### src/rtl/sort_pkg.sv
// sort_pkg: shared definitions for the param_bubble_sort slice.
//   state_t  : sorter FSM states (IDLE, CMP, DONE)
//   j_w      : bit width of the compare index j (holds 0 .. N-2)
//   pass_w   : bit width of the pass counter (holds 0 .. N-2)
//   cnt_w    : bit width of the optional swap counter (holds 0 .. N(N-1)/2)
`timescale 1ns/1ps
package sort_pkg;

    typedef enum logic [1:0] {
        IDLE = 2'd0,
        CMP  = 2'd1,
        DONE = 2'd2
    } state_t;

    // Index range 0..n-2 needs clog2(n-1) bits; never fewer than one bit.
    function automatic int j_w(input int n);
        return (n > 2) ? $clog2(n - 1) : 1;
    endfunction

    function automatic int pass_w(input int n);
        return (n > 2) ? $clog2(n - 1) : 1;
    endfunction

    // Worst-case swap total is the maximum inversion count n(n-1)/2.
    function automatic int cnt_w(input int n);
        return $clog2(n * (n - 1) / 2 + 1);
    endfunction

endpackage

### src/rtl/sort_cmp_swap.sv
// sort_cmp_swap: combinational compare-and-order for one adjacent pair.
//   a, b        : elements at positions j and j+1
//   descending  : 0 = smaller value to the lower position, 1 = larger value
//   lo, hi      : values to write back to positions j and j+1
//   swap        : high when the pair is out of order (strict compare, so
//                 equal elements are never exchanged)
`timescale 1ns/1ps
module sort_cmp_swap #(
    parameter int W = 4
) (
    input  logic [W-1:0] a,
    input  logic [W-1:0] b,
    input  logic         descending,
    output logic [W-1:0] lo,
    output logic [W-1:0] hi,
    output logic         swap
);

    always_comb begin
        swap = descending ? (a < b) : (a > b);
        lo   = swap ? b : a;
        hi   = swap ? a : b;
    end

endmodule

### src/rtl/param_bubble_sort.sv
// param_bubble_sort: sequential bubble sorter for N unsigned W-bit elements,
// one adjacent compare per clock, early exit after a swap-free pass.
//   clk, rst    : clock and synchronous active-high reset
//   start       : load request, honoured in IDLE or DONE
//   descending  : order mode, latched at load
//   data_in     : unsorted elements, element i = data_in[i*W +: W]
//   data_out    : live working array, same packing as data_in
//   busy        : high while comparing
//   done        : high once sorted, until the next start or reset
//   swap_count  : swaps performed since load (only with SORT_SWAP_COUNT_EN)
// Optional build macro: SORT_SWAP_COUNT_EN adds the swap_count port and counter.
`timescale 1ns/1ps
module param_bubble_sort
    import sort_pkg::*;
#(
    parameter int N = 4,
    parameter int W = 4
) (
    input  logic           clk,
    input  logic           rst,
    input  logic           start,
    input  logic           descending,
    input  logic [N*W-1:0] data_in,
    output logic [N*W-1:0] data_out,
    output logic           busy,
    output logic           done
`ifdef SORT_SWAP_COUNT_EN
    ,
    output logic [cnt_w(N)-1:0] swap_count
`endif
);

    localparam int JW = j_w(N);
    localparam int PW = pass_w(N);
    localparam logic [JW-1:0] J_FIRST_LAST = JW'(N - 2);
    localparam logic [PW-1:0] PASS_LAST    = PW'(N - 2);

    state_t          state;
    logic [W-1:0]    r [N];
    logic [JW-1:0]   j;
    logic [PW-1:0]   pass;
    logic            swapped;
    logic            desc_q;

    logic [W-1:0]    a, b, lo, hi;
    logic            swap;
    logic [JW-1:0]   j_last;
    logic            end_of_pass;
    logic            last_pass;

    // Select the pair r[j], r[j+1] with a decoded mux rather than a
    // variable index, so j+1 never needs a wider index than j.
    always_comb begin
        a = r[0];
        b = r[1];
        for (int i = 0; i < N - 1; i++) begin
            if (j == JW'(i)) begin
                a = r[i];
                b = r[i + 1];
            end
        end
    end

    // Each pass settles one more element at the tail, so the pass shrinks.
    always_comb begin
        j_last      = J_FIRST_LAST - JW'(pass);
        end_of_pass = (j == j_last);
        last_pass   = (pass == PASS_LAST);
    end

    sort_cmp_swap #(.W(W)) u_cmp (
        .a          (a),
        .b          (b),
        .descending (desc_q),
        .lo         (lo),
        .hi         (hi),
        .swap       (swap)
    );

    always_comb begin
        data_out = '0;
        for (int i = 0; i < N; i++) begin
            data_out[i*W +: W] = r[i];
        end
    end

    always_ff @(posedge clk) begin
        if (rst) begin
            state   <= IDLE;
            j       <= '0;
            pass    <= '0;
            swapped <= 1'b0;
            desc_q  <= 1'b0;
            busy    <= 1'b0;
            done    <= 1'b0;
            for (int i = 0; i < N; i++) begin
                r[i] <= '0;
            end
`ifdef SORT_SWAP_COUNT_EN
            swap_count <= '0;
`endif
        end else begin
            case (state)
                IDLE, DONE: begin
                    if (start) begin
                        for (int i = 0; i < N; i++) begin
                            r[i] <= data_in[i*W +: W];
                        end
                        desc_q  <= descending;
                        j       <= '0;
                        pass    <= '0;
                        swapped <= 1'b0;
                        busy    <= 1'b1;
                        done    <= 1'b0;
                        state   <= CMP;
`ifdef SORT_SWAP_COUNT_EN
                        swap_count <= '0;
`endif
                    end
                end

                CMP: begin
                    // Writing the ordered pair back is harmless when no swap
                    // is needed: lo/hi then equal the original values.
                    for (int i = 0; i < N - 1; i++) begin
                        if (j == JW'(i)) begin
                            r[i]     <= lo;
                            r[i + 1] <= hi;
                        end
                    end
`ifdef SORT_SWAP_COUNT_EN
                    if (swap) begin
                        swap_count <= swap_count + 1'b1;
                    end
`endif
                    if (!end_of_pass) begin
                        j       <= j + 1'b1;
                        swapped <= swapped | swap;
                    end else if (last_pass || !(swapped || swap)) begin
                        busy  <= 1'b0;
                        done  <= 1'b1;
                        state <= DONE;
                    end else begin
                        pass    <= pass + 1'b1;
                        j       <= '0;
                        swapped <= 1'b0;
                    end
                end

                default: begin
                    state <= IDLE;
                    busy  <= 1'b0;
                    done  <= 1'b0;
                end
            endcase
        end
    end

endmodule

### config.mk
export PLATFORM = asap7
export DESIGN_NAME = param_bubble_sort
export DESIGN_NICKNAME = d
export VERILOG_FILES = /design/src/rtl/sort_pkg.sv /design/src/rtl/sort_cmp_swap.sv /design/src/rtl/param_bubble_sort.sv
export SDC_FILE = /design/constraint.sdc
export NUM_CORES = 1
export LEC_CHECK = 0
export BUFFER_PORTS_ARGS = -buffer_cell BUFx2_ASAP7_75t_R
export CAP_MARGIN = 40
export CORE_MARGIN = 1.2
export CORE_UTILIZATION = 30
export CORNER = TC
export CTS_CLUSTER_SIZE = 12
export DETAILED_ROUTE_END_ITERATION = 7
export PLACE_DENSITY_LB_ADDON = 0.2
export SLEW_MARGIN = 10
export SYNTH_ARGS = -nofsm -noshare
export SYNTH_HDL_FRONTEND = slang
export SYNTH_SLANG_ARGS = --single-unit
### constraint.sdc
# times in ps, capacitances in fF
create_clock -name clk -period 350 [get_ports clk]
set_input_delay 105 -clock clk [delete_from_list [all_inputs] [get_ports clk]]
set_output_delay 105 -clock clk [all_outputs]
set_load 2 [all_outputs]
==> results of run 1 <==
[synthesized netlist by cell type, drive strengths merged]
library cell  count
INV              29
OA211            28
NAND2            27
AO21             25
DFFHQN           24
BUF              23
AND2             18
OA21             16
AND3             15
AO221            14
NOR2             14
OR3              11
AOI21            10
AO211             8
AOI211            5
AO32              4
OA31              4
OAI21             4
OR4               4
XNOR2             4
XOR2              4
MAJ               3
OR2               3
AND4              2
OA22              2
OAI22             2
AO22              1
AO33              1
NOR3              1
OA221             1
OR5               1
[registers in the layout, indices dropped and copies added (netlist names)]
signal   flops
r           16
pass         2
busy         1
state        1
j            2
desc_q       1
swapped      1
[power groups by stage]
stage	logic, mW	registers (mW)	clock network (mW)
2_1_floorplan	0.701	0.166	0
3_3_place_gp	0.912	0.172	0
3_5_place_dp	0.912	0.172	0
4_1_cts	0.977	0.167	0.0496
5_1_grt	1.02	0.170	0.0515
6_report	0.987	0.167	0.0484
[how the worst min path moves through the flow]
| stage | startpoint | cells after the start | slack, ps | to |
|---|---|---|---|---|
| global route | descending | 2 | 64 | desc_q |
| detailed placement | swapped | 2 | 83 | swapped |
| CTS | descending | 2 | 65 | desc_q |
| global placement | swapped | 2 | 83 | swapped |
| floorplan | r[3][2] | 2 | 75 | r[3][2] |
| finish | descending | 2 | 66 | desc_q |
[repair_timing]
action                                  in CTS  in global routing
cloned                                       4                  0
endpoints found under the setup margin      23                 23
pin swaps                                    6                  1
setup buffers                                5                  0
gates resized for setup                     11                  4
[routing by layer]
layer	track usage, %	share of wire, %	wire length, um	up-vias
M1	-	-	-	1339
M6	0	0	0	0
M5	1.04	1.7	18	0
M7	0	0	0	-
M2	16.1	40	439	1929
M3	14.7	49	532	196
M4	2.38	8.8	95	18
[final cells by class]
cell class              count  area share (%)
well taps                  80            4.84
repair buffers            115            20.8
multi-input cells         236            56.0
flip-flops and latches     24            14.5
clock buffers               4           0.878
inverters                  29            3.00
[kinds of logic after synthesis]
group | Yosys count
buffers and inverters | 52
flip-flops | 24
adder cells (fa/ha/maj) | 3
AO/OA/AOI/OAI | 125
AND/OR/NAND/NOR | 96
XOR/XNOR | 8
==> results.json, run 1 <==
{
  "vias": 3482,
  "fill_cells": 645,
  "pin_count": 38,
  "report.final.slew_viol_count": 0,
  "hp-class": "input pin to flip-flop",
  "p_int_mw": 0.649,
  "via_per_inst": 7.14,
  "yosysWarnings": 1,
  "numCtsBuffers": 3,
  "power_leakage_nw": 46.0,
  "finalCoreUtilization_pct": 40.3,
  "drtIter0Drc": 70,
  "path_delay_family": "compound AO/OA/AOI/OAI gates",
  "regToRegStartpoint": "j[1]",
  "antennaDiodeCount": 0,
  "finalHoldViolCount": 0,
  "synth_simple_gate_area_share_pct": 23.4,
  "switching_power_mw": 0.554,
  "final_antenna_net_count": 0,
  "clock_skew_ps": 2.85,
  "seqPwrFrac_pct": 13.9,
  "synth_area_leader_cell": "DFFHQNx1",
  "drtPass1Iterations": 4,
  "crit_path_end": "j[1]",
  "yosysTopAreaCellShare_pct": 18.9,
  "grt_pass1_wl_um": 1620,
  "ys_types": 39,
  "layout.cells.non_filler": 488,
  "r2r_cells": 10,
  "synthAdderAreaFrac_pct": 1.06,
  "syn-instance-count": 308,
  "dp.cells": 475,
  "dp_hpwl_um": 801,
  "ys_ff_latch": 24,
  "timing.hold.ws_ps": 65.8,
  "power_density_nw_per_um2": 25000,
  "slowest_delay_ps": 61,
  "nets": 429,
  "synth_compound_area_share_pct": 43.1,
  "seq_area_frac_synth_pct": 18.9,
  "grt_max_degree": 25,
  "cpMostUsedCell": "OA211x2",
  "combPwrFrac_pct": 82.1,
  "cp-startpoint": "j[1]",
  "synth_nets": 328,
  "relSlewSlack_pct": 79.0,
  "clock_sinks": 24,
  "worst-setup-path-type": "flip-flop to flip-flop",
  "die_y_um": 13.5,
  "drive_above_1_share_pct": 53.7,
  "synth_comb_area_leader": "compound AO/OA/AOI/OAI gates",
  "rr_endpoint": "j[1]",
  "status": "finished, violations left",
  "crit_required_ps": 406,
  "period_share_pct": 116,
  "drc": 0,
  "rsz0062_at_grt": "true",
  "grt_pass1_vias": 3096,
  "max_slew.worst_pin.slew_ps": 67.3,
  "crit_chain": "BUFx10 -> INVx11 -> AO211x2 -> AO221x1 -> AOI211x1 -> BUFx3 -> OR4x1 -> OA211x2 -> OA211x2 -> OA211x2",
  "cp_num_cells": 10,
  "min_period_ps": 407,
  "cts_tree": "built",
  "dieArea_sq_um": 183,
  "grt_overflow_total": 0,
  "postCtsHoldBufs": 0,
  "setup_slack_ps": -57.0,
  "wl_per_cell_um": 2.22,
  "crit_arrival_ps": 463,
  "wl_um": 1090,
  "clock_path_buffers": 2,
  "cap_violations": 0,
  "synth_xor_area_share_pct": 3.50,
  "start_util_pct": 31.0,
  "fmax_ghz": 2.46,
  "syn_to_final_growth_pct": 30.0,
  "synth_area_leaders": "DFFHQNx1, OA211x2, NAND2x1",
  "finalInstanceArea_sq_um": 48.2,
  "violations": "negative setup slack",
  "ctsHtreeMaxLevel": 1,
  "worstSetupStartpointType": "flip-flop",
  "reg2reg_slack_ps": -57,
  "fin_setup_tns_ps": -1063,
  "final_cell_mix": "BUFx3, BUFx2, OA211x2",
  "irDropWorstVdd_mv": 9.13,
  "track_usage_pct": 7.09,
  "p_clk_share_pct": 4.0,
  "cts.reportedPaths.clkPinSlew_ps": 28,
  "netlist_area_sq_um": 37.1,
  "slowest_stage": "DFFHQNx1",
  "post-place-ws_ps": -70.9,
  "clock_latency_ps": 56,
  "die_w_um": 13.5,
  "p_sw_share_pct": 46.1,
  "dpl_cell_area_sq_um": 46.4,
  "root_buffer": "BUFx4",
  "finalSetupViolCount": 23,
  "cp-end-kind": "flip-flop",
  "layout_commonest_cell": "BUFx3",
  "regArea_sq_um": 7.00,
  "worst-path-max-fanout": 24,
  "multi_input_area_sq_um": 27.0,
  "routabilityCongestion": 0.557,
  "syn_avg_cell_area_sq_um": 0.120,
  "core_area_sq_um": 120,
  "finalPower_mw": 1.20,
  "port_buffers": 37,
  "rows": 40,
  "cp_num_buf_inv": 3
}
Power figures use the tool's default switching activity.
==> run 2: changes to the inputs <==
--- a/config.mk
+++ b/config.mk
@@ -7,7 +7,7 @@
 export LEC_CHECK = 0
 export BUFFER_PORTS_ARGS = -buffer_cell BUFx2_ASAP7_75t_R
 export CAP_MARGIN = 40
-export CORE_MARGIN = 1.2
+export CORE_MARGIN = 0.75
 export CORE_UTILIZATION = 30
 export CORNER = TC
 export CTS_CLUSTER_SIZE = 12
==> constraint.sdc (replaced) <==
# times in ps, capacitances in fF
create_clock -name clk -period 332 [get_ports clk]
set_input_delay 99.6 -clock clk [delete_from_list [all_inputs] [get_ports clk]]
set_output_delay 99.6 -clock clk [all_outputs]
set_load 2 [all_outputs]
==> results.json, run 2 (synthesis gave the netlist of run 1 again) <==
{
  "finalSetupViolCount": 23,
  "wl_um": 1070,
  "ctsHtreeMaxLevel": 1,
  "max_slew.worst_pin.slew_ps": 78.1,
  "cts.reportedPaths.clkPinSlew_ps": 29,
  "vias": 3439,
  "post-place-ws_ps": -95.8,
  "worst-path-max-fanout": 5,
  "layout_commonest_cell": "BUFx3",
  "track_usage_pct": 7.97,
  "drive_above_1_share_pct": 56.4,
  "regMostFlops": "r",
  "reg2reg_slack_ps": -71,
  "start_util_pct": 31.0,
  "largestRegisters": "r x16, j x2, pass x2",
  "pin_count": 38,
  "cp-startpoint": "j[1]",
  "grt_overflow_total": 0,
  "antennaDiodeCount": 0,
  "final_antenna_net_count": 0,
  "rr_endpoint": "r[1][2]",
  "cts_tree": "built",
  "min_period_ps": 403,
  "wl_m3_um": 533,
  "rows": 40,
  "dpl_cell_area_sq_um": 47.8,
  "worst-setup-path-type": "flip-flop to flip-flop",
  "relSlewSlack_pct": 75.6,
  "setup_slack_ps": -71.1,
  "finalInstanceArea_sq_um": 50.4,
  "largest_reg_flops": 16,
  "numCtsBuffers": 3,
  "finalCoreUtilization_pct": 42.1,
  "dieArea_sq_um": 159,
  "root_buffer": "BUFx4",
  "drc": 0,
  "die_w_um": 12.6,
  "status": "finished, violations left",
  "final_cell_mix": "BUFx3, BUFx2, OA211x2",
  "violations": "negative setup slack",
  "cp-end-kind": "flip-flop",
  "regToRegStartpoint": "j[1]",
  "wl_per_cell_um": 2.11,
  "m2_length_um": 447,
  "grt_max_degree": 20,
  "clock_skew_ps": 3.66,
  "cap_violations": 0,
  "rsz0062_at_grt": "true",
  "crit_required_ps": 385,
  "fmax_ghz": 2.48,
  "power_density_nw_per_um2": 27200,
  "routabilityCongestion": 0.587,
  "grt_pass1_vias": 3313,
  "routed-wl-m4_um": 63,
  "drtPass1Iterations": 4,
  "core_area_sq_um": 120,
  "irDropWorstVdd_mv": 10.9,
  "dp_hpwl_um": 812,
  "worstSetupStartpointType": "flip-flop",
  "crit_arrival_ps": 456,
  "crit_path_end": "r[1][2]",
  "syn_to_final_growth_pct": 35.9,
  "clock_sinks": 24,
  "hp-class": "input pin to flip-flop",
  "grt_pass1_wl_um": 1630,
  "fill_cells": 659,
  "r2r_cells": 11,
  "port_buffers": 37,
  "clock_latency_ps": 56,
  "nets": 448,
  "period_share_pct": 121,
  "die_y_um": 12.6,
  "finalHoldViolCount": 0,
  "postCtsHoldBufs": 0,
  "report.final.slew_viol_count": 0,
  "clock_path_buffers": 2,
  "drtIter0Drc": 85,
  "power_leakage_nw": 49.8,
  "via_per_inst": 6.78
}
## run 2: through the flow
stage | cells | total power, mW | setup TNS [ps] | hold slack [ps]
after floorplan | 308 | 0.913 | -1169 | 74.5
after global placement | 489 | 1.18 | -1732 | 83.4
after detailed placement | 489 | 1.18 | -1804 | 85.8
after CTS | 505 | 1.35 | -1337 | 60.1
after global routing | 507 | 1.41 | -1605 | 59.6
final | 507 | 1.37 | -1455 | 60.6
## run 2: timing repair
action | CTS | global route
gates resized for setup | 13 | 3
setup buffers | 11 | 2
gates cloned | 1 | 0
pin swaps | 31 | 11
setup endpoints to repair | 23 | 23
## run 2: area by class of cell
class	instances	area (sq um)	share of cell area, %
Multi-Input combinational cell	233	26.8	53.3
Clock buffer	4	0.423	0.839
Inverter	29	1.34	2.66
Tap cell	80	2.33	4.63
Sequential cell	24	7.00	13.9
Timing Repair Buffer	137	12.4	24.7
## run 2: worst max-delay path, stage by stage (launching register included)
cell	delay, ps
DFFHQNx1	66
BUFx3	29
XNOR2x1	35
BUFx3	30
AND2x4	18
OR4x1	36
MAJx2	29
OA211x2	39
AO21x2	35
BUFx3	24
AO221x1	27
AO221x1	28
## run 2: metal layers
| metal | part of all wire [%] | global-route usage (%) |
|---|---|---|
| M4 | 5.9 | 1.75 |
| M2 | 42 | 18.1 |
| M3 | 50 | 17.2 |
| M7 | 0 | 0 |
| M6 | 0 | 0 |
| M5 | 2.3 | 1.35 |
## run 2: worst min path at each step
stage          startpoint  endpoint  slack [ps]  cells after the start
6_report       descending    desc_q          61                      2
2_1_floorplan     r[3][2]   r[3][2]          75                      2
5_1_grt        descending    desc_q          60                      2
3_5_place_dp      swapped   swapped          86                      2
3_3_place_gp      swapped   swapped          83                      2
4_1_cts        descending    desc_q          60                      2
## run 2: power by group
part | switching (mW) | internal, mW | total [mW]
Combinational | 0.534 | 0.607 | 1.14
Clock | 0.0287 | 0.0220 | 0.0507
Sequential | 0.0351 | 0.142 | 0.177
==> run 3: changes to the inputs <==
--- a/config.mk
+++ b/config.mk
@@ -13,7 +13,10 @@
 export CTS_CLUSTER_SIZE = 12
 export DETAILED_ROUTE_END_ITERATION = 7
 export PLACE_DENSITY_LB_ADDON = 0.2
+export RECOVER_POWER = 100
 export SLEW_MARGIN = 10
 export SYNTH_ARGS = -nofsm -noshare
 export SYNTH_HDL_FRONTEND = slang
+export SYNTH_HIERARCHICAL = 1
+export SYNTH_MINIMUM_KEEP_SIZE = 0
 export SYNTH_SLANG_ARGS = --single-unit
==> results.json, run 3 <==
{
  "synth_simple_gate_area_share_pct": 23.9,
  "grt_pass1_wl_um": 1180,
  "yosysTopAreaCellShare_pct": 24.2,
  "worst-path-max-fanout": 5,
  "syn_avg_cell_area_sq_um": 0.117,
  "max_slew.worst_pin.slew_ps": 91.4,
  "crit_required_ps": 374,
  "status": "finished, violations left",
  "fin_setup_tns_ps": -1623,
  "drtPass1Iterations": 4,
  "fmax_ghz": 2.37,
  "wl_per_cell_um": 1.90,
  "async_reset_ff_share_pct": 0,
  "grt_pass1_vias": 2439,
  "drc": 0,
  "grt_max_degree": 14,
  "hp-class": "flip-flop to flip-flop",
  "yosysWarnings": 33,
  "largestRegisters": "r x16, j x2, pass x2",
  "seq_area_frac_synth_pct": 24.2,
  "final_cell_mix": "BUFx2, BUFx3, INVx1",
  "finalHoldViolCount": 0,
  "fill_cells": 540,
  "synth_compound_area_share_pct": 39.4,
  "routabilityCongestion": 0.555,
  "cp-end-kind": "flip-flop",
  "dpl_cell_area_sq_um": 37.6,
  "synth_xor_area_share_pct": 2.82,
  "hold_depth": 2,
  "cts.reportedPaths.clkPinSlew_ps": 44,
  "relSlewSlack_pct": 71.4,
  "synth_area_leader_cell": "DFFHQNx1",
  "antennaDiodeCount": 0,
  "netlist_area_sq_um": 28.9,
  "wl_um": 778,
  "dieArea_sq_um": 128,
  "rows": 36,
  "core_area_sq_um": 95.0,
  "largest_reg_flops": 16,
  "cts_tree": "built",
  "clock_path_buffers": 2,
  "dp_hpwl_um": 620,
  "dp.cells": 397,
  "postCtsHoldBufs": 0,
  "pin_count": 38,
  "final_antenna_net_count": 0,
  "setup_slack_ps": -89.7,
  "synth_comb_area_leader": "compound AO/OA/AOI/OAI gates",
  "ctsHtreeMaxLevel": 1,
  "regMostFlops": "r",
  "synth_most_common_cell": "INVx1",
  "layout.cells.non_filler": 409,
  "start_util_pct": 30.5,
  "worstSetupStartpointType": "flip-flop",
  "drtIter0Drc": 88,
  "numCtsBuffers": 3,
  "clock_sinks": 24,
  "nets": 358,
  "min_period_ps": 422,
  "track_usage_pct": 7.46,
  "via_per_inst": 6.56,
  "drive_above_1_share_pct": 54.6,
  "synth_area_leaders": "DFFHQNx1, NAND2x1, OA211x2",
  "synthAdderAreaFrac_pct": 0,
  "syn-instance-count": 247,
  "root_buffer": "BUFx2",
  "grt_overflow_total": 0,
  "clock_skew_ps": 5.35,
  "report.final.slew_viol_count": 0,
  "port_buffers": 37,
  "clock_latency_ps": 52,
  "layout_commonest_cell": "BUFx2",
  "synth_nets": 267,
  "synth_flop_cell": "DFFHQNx1",
  "period_share_pct": 127,
  "ys_types": 33,
  "crit_arrival_ps": 464,
  "finalSetupViolCount": 23,
  "finalCoreUtilization_pct": 40.9,
  "synthTopCellsByCount": "INVx1, DFFHQNx1, NAND2x1, AO21x1, OA211x2",
  "syn_to_final_growth_pct": 34.2,
  "violations": "negative setup slack",
  "ys_ff_latch": 24,
  "worst-setup-path-type": "flip-flop to flip-flop",
  "die_y_um": 11.3,
  "r2r_cells": 14,
  "die_w_um": 11.3,
  "vias": 2682,
  "rsz0062_at_grt": "true",
  "cap_violations": 0,
  "finalInstanceArea_sq_um": 38.8
}
run 3: through the flow:
stage | hold slack (ps) | setup slack (ps)
2_1_floorplan | 50.5 | -101
3_3_place_gp | 64.8 | -84.8
3_5_place_dp | 64.7 | -87.7
4_1_cts | 64.0 | -88.2
5_1_grt | 64.7 | -102
6_report | 63.7 | -89.7
run 3: metal layers:
layer	track usage [%]	routed length, um	up-vias
M1	-	-	1087
M2	17.7	326	1439
M3	15.2	376	132
M4	1.83	59	24
M5	1.30	15	0
M6	0	0	0
M7	0	0	-
run 3: kinds of logic (layout without fill, tap and decap cells):
family | after synthesis | after routing
simple gates | 74 | 74
flops | 24 | 24
buf+inv | 48 | 137
xor+xnor | 5 | 5
compound gates | 96 | 97
run 3: layout make-up:
class / instances / area, sq um / area share [%]
clock buffer: 4 / 0.335 / 0.864
inverter: 33 / 1.53 / 3.94
multi-input combinational: 176 / 19.5 / 50.2
sequential: 24 / 7.00 / 18.0
tap: 72 / 2.10 / 5.41
timing repair buffer: 100 / 8.38 / 21.6
run 3: worst max-delay path: stages (launching register included):
cell and delay [ps]:
DFFHQNx1 74, BUFx3 32, NAND2x1 10, OA211x2 35
AO21x2 30, BUFx6f 20, OA211x2 34, NOR3x1 19
AOI22x1 21, AND2x2 28, OAI22x1 17, OA21x2 29
BUFx3 19, OA21x2 21, OA21x2 20
run 3: worst paths after layout:
check,startpoint,to,slack (ps)
worst max-delay path,j[0],swapped,-90
worst min-delay path,r[0][2],r[0][2],64
worst max register to register,j[0],swapped,-90
worst min register to register,r[0][2],r[0][2],64
run 3: timing repair:
action	CTS	global route
resized for setup	4	9
setup buffers	0	7
cloned	3	1
pin swaps	4	15
endpoints found under the setup margin	23	23
Power of run 3 is left out: the tool's default activity adds up to more than one toggle a clock period on the data nets, which glitch-free logic cannot reach.
